### src/rtl/mips_register_file.sv
`default_nettype none
// ============================================================================
// mips_register_file -- 32 x 32 GPR file, two combinational read ports, one
// write port, r0 hard-wired to zero, optional write-to-read bypass.
// Revision: 1.0
// ============================================================================
module mips_register_file #(
  parameter int unsigned DATA_WIDTH = 32,
  parameter int unsigned ADDR_WIDTH = 5,
  parameter bit          BYPASS     = 1'b1
) (
  input  logic                  clk,
  input  logic                  reset,
  input  logic [ADDR_WIDTH-1:0] rs_addr,
  input  logic [ADDR_WIDTH-1:0] rt_addr,
  output logic [DATA_WIDTH-1:0] rs_data,
  output logic [DATA_WIDTH-1:0] rt_data,
  input  logic                  we,
  input  logic [ADDR_WIDTH-1:0] rd_addr,
  input  logic [DATA_WIDTH-1:0] rd_data
);

  localparam int unsigned C_DEPTH = 1 << ADDR_WIDTH;

  logic [DATA_WIDTH-1:0] r_regs [C_DEPTH];

  always_ff @(posedge clk) begin
    if (reset) begin
      for (int i = 0; i < C_DEPTH; i++) begin
        r_regs[i] <= '0;
      end
    end else if (we && (rd_addr != '0)) begin
      r_regs[rd_addr] <= rd_data;
    end
  end

  // Priority: reset, then r0, then bypass of the in-flight write, then array.
  function automatic logic [DATA_WIDTH-1:0] read_port(input logic [ADDR_WIDTH-1:0] addr);
    logic [DATA_WIDTH-1:0] v;
    v = r_regs[addr];
    if (reset || (addr == '0)) begin
      v = '0;
    end else if (BYPASS && we && (rd_addr == addr)) begin
      v = rd_data;
    end
    return v;
  endfunction

  always_comb begin
    rs_data = read_port(rs_addr);
    rt_data = read_port(rt_addr);
  end

endmodule
`default_nettype wire

### config.mk
export PLATFORM = asap7
export DESIGN_NAME = mips_register_file
export DESIGN_NICKNAME = d
export VERILOG_FILES = /design/src/rtl/mips_register_file.sv
export SDC_FILE = /design/constraint.sdc
export NUM_CORES = 2
export LEC_CHECK = 0
export BUFFER_PORTS_ARGS = -buffer_cell BUFx2_ASAP7_75t_R
export CAP_MARGIN = 25
export CORE_MARGIN = 1.5
export CORE_UTILIZATION = 45
export CORNER = TC
export CTS_BUF_LIST = BUFx8_ASAP7_75t_R
export DETAILED_ROUTE_END_ITERATION = 16
export GPL_TIMING_DRIVEN = 0
export SYNTH_ARGS = -nofsm -noshare
export SYNTH_HDL_FRONTEND = slang
export SYNTH_SLANG_ARGS = --single-unit
### constraint.sdc
# times in ps, capacitances in fF
create_clock -name clk -period 490 [get_ports clk]
set_clock_uncertainty 20 [all_clocks]
set_input_delay 98 -clock clk [delete_from_list [all_inputs] [get_ports clk]]
set_output_delay 98 -clock clk [all_outputs]
set_load 0.5 [all_outputs]
==> results.toml <==
[yosys]
synthesis.nets = 7266
synth_compound_area_share_pct = 43.3
yosys.area_share.simple_pct = 13.7
synth_area_leaders = "DFFHQNx1, OA21x2, OAI21x1"
yosys.area_share.xor_xnor_pct = 0.148
yosysWarningCount = 1
synth_area_sq_um = 886
ys_seq_elements = 992
ys.flop_type = "DFFHQNx1"
synthCells = 7216
yosysUniqueCellTypes = 41
seq_area_frac_synth_pct = 32.6
synth_comb_area_leader = "compound AO/OA/AOI/OAI gates"
synthArstFlopShare_pct = 0
netlist.area_leader.share_pct = 32.6
synth_area_leader_cell = "DFFHQNx1"
synthAdderAreaFrac_pct = 0
synth_area_per_cell_sq_um = 0.123

[clocking]
cts_tree = "done"
clock-root-buffer = "BUFx8"
clock_latency_ps = 116
h-tree-depth = 4
cts_max_path_buffers = 3
clkSinkCount = 992
cts_buffers = 131
clk_pin_slew_worst_paths_ps = 16

[sta]
relSlewSlack_pct = 54.3
rsz0062_at_grt = "yes"
finalHoldViolations = 0
period_minus_slack_ps = 566
hold_slack_ps = 17.3
worst_slew_pin_slew_ps = 146
layout_setup_ws_ps = -76.3
finalSetupViolCount = 64
finalCritPeriodShare_pct = 116
maxSlewViolCount = 0
fin_tns_setup_ps = -2861
fmax_ghz = 1.77

[grt]
grt_use_total_pct = 25.4
grt_pass1_vias = 68100
grt_pass1_wl_um = 62300
grt_overflow = 0
grt_max_degree = 17

[run]
cap_violations = 0

[floorplanning]
rows = 163
die_h_um = 47.4
core_sq_mm = 0.00195
io_pins = 114
chipWidth_um = 47.4
die-area_sq_mm = 0.00224
initial_core_util_pct = 45.4

[run_status]
violations = "negative setup slack"
outcome = "finished with violations"

[detailed_routing]
route.antenna.remaining_nets = 0
via_count = 91600
via_per_inst = 11.1
drt-initial-drc-count = 2959
post-route-drc-count = 0
drt_pass1_iterations = 6
wirelength_um = 51000
wl_per_cell_um = 6.19

[cells_and_area]
nets = 7796
antennaDiodeCount = 0
area_delta_synth_final_pct = 12.5
fillers = 10500
largest_reg_flops = 992
regMostFlops = "r_regs"
reg_top3 = "r_regs: 992 flops"
drive_above_1_share_pct = 47.7

[setup_path]
cpPeakStageDelay_ps = 64
cp_slowest_cell = "OR3x2"
cp.arrival_ps = 448
cp-end-kind = "output pin"
criticalPathCategory = "input pin to output pin"
crit_fanout = 10
start_kind = "input pin"
worst_ep_required_time_ps = 372
crit_top_cell = "BUFx2"
crit_chain = "BUFx2, INVx3, BUFx2, OR3x2, OA211x2, OA31x2, BUFx3"

[placement]
dp_slack_ps = -116
port_buffers = 98
routabilityCongestion = 0.954
place_hpwl_um = 37600

[power_and_ir_drop]
power_density_mw_per_mm2 = 5940
vdd_drop_max_uv = 2840
power_leakage_nw = 1040

[worst_hold_path]
hold_class = "input pin to register"
[critical path, delay by kind of cell]
family / cells / cell delay, ps
buf+inv: 4 / 162
compound gates: 2 / 97
simple gates: 1 / 64
[cell families after synthesis]
| kind of cell | Yosys count |
|---|---|
| AOI/OAI and AO/OA | 3438 |
| buffers and inverters | 1427 |
| xor gates and xnor gates | 8 |
| DFF | 992 |
| and+or+nand+nor | 1351 |
[layer usage]
metal / routed length (um) / global-route usage [%] / part of all wire (%) / up-vias
M1: - / - / - / 26700
M2: 13400 / 46.7 / 26 / 47600
M3: 20000 / 43.1 / 39 / 12900
M4: 11200 / 21.9 / 22 / 3512
M5: 5190 / 14.7 / 10 / 741
M6: 1000 / 1.06 / 2.0 / 87
M7: 223 / 0.536 / 0.44 / -
[power by group]
part / internal, mW / switching [mW] / total, mW
logic: 0.470 / 0.777 / 1.25
registers: 2.45 / 0.0369 / 2.49
clock network: 1.18 / 1.00 / 2.19
total: 4.11 / 1.82 / 5.93
[synthesized netlist by cell type (7+ instances only)]
cell         n
AND2x2     176
AND3x1      81
AO21x1     298
AO221x1     85
AO222x2      9
AO22x1       7
AO32x1     183
AOI211x1    22
AOI22x1     34
BUFx2      681
BUFx3      139
BUFx4f      10
BUFx6f       8
DFFHQNx1   992
INVx1      583
NAND2x1    719
NAND2x2     22
NOR2x1      84
OA211x2    744
OA21x2    1173
OA22x2       9
OA31x2      19
OA33x2      20
OAI21x1    818
OR2x2       23
OR3x1      159
OR4x1       61
OR5x1       19
[cell usage in the layout (no fill, tap or decap), types with 80 or more instances in the layout]
cell type,instances
OA21x2,1173
INVx1,582
OAI21x1,818
DFFHQNx1,981
BUFx8,166
OA211x2,744
NAND2x1,715
AND2x2,167
BUFx2,530
AO21x1,284
BUFx12f,102
BUFx3,432
BUFx6f,96
AO32x1,181
NOR2x1,82
AO221x1,80
OR3x1,144
[timing repair]
action | in CTS | in global routing
cloned | 13 | 22
setup endpoints to repair | 64 | 64
setup buffers | 124 | 113
gates resized for setup | 686 | 243
pin swaps | 235 | 178
hold buffers | 31 | 0
endpoints found under the hold margin | 31 | 0
[cell type report]
cell class / instances / area (sq um) / share of cell area, %
Timing Repair Buffer: 400 / 38.7 / 3.88
Clock inverter: 66 / 5.48 / 0.550
Inverter: 587 / 26.7 / 2.68
Tap cell: 408 / 11.9 / 1.19
Sequential cell: 992 / 289 / 29.0
Clock buffer: 166 / 29.0 / 2.91
Buffer: 837 / 87.4 / 8.76
Multi-Input combinational cell: 4797 / 509 / 51.0
[through the flow]
stage | std cells | total power [mW] | util [%] | instance area, sq um
after floorplan | 7216 | 3.24 | - | 886
after global placement | 7722 | 3.60 | 46.4 | 905
after detailed placement | 7722 | 3.60 | 46.4 | 905
after CTS | 8121 | 5.75 | 49.9 | 974
after global routing | 8253 | 5.93 | 51.1 | 997
final | 8253 | 5.93 | 51.1 | 997
[final timing paths]
kind / depth (start not counted) / slack, ps / from / to
setup reg to reg: 3 / 301 / r_regs[19][31] / r_regs[19][31]
setup / recovery: 7 / -76 / rt_addr[4] / rt_data[21]
hold reg to reg: 2 / 47 / r_regs[24][7] / r_regs[24][7]
hold / removal: 2 / 17 / rd_data[10] / r_regs[12][10]
Power figures use the tool's default switching activity.
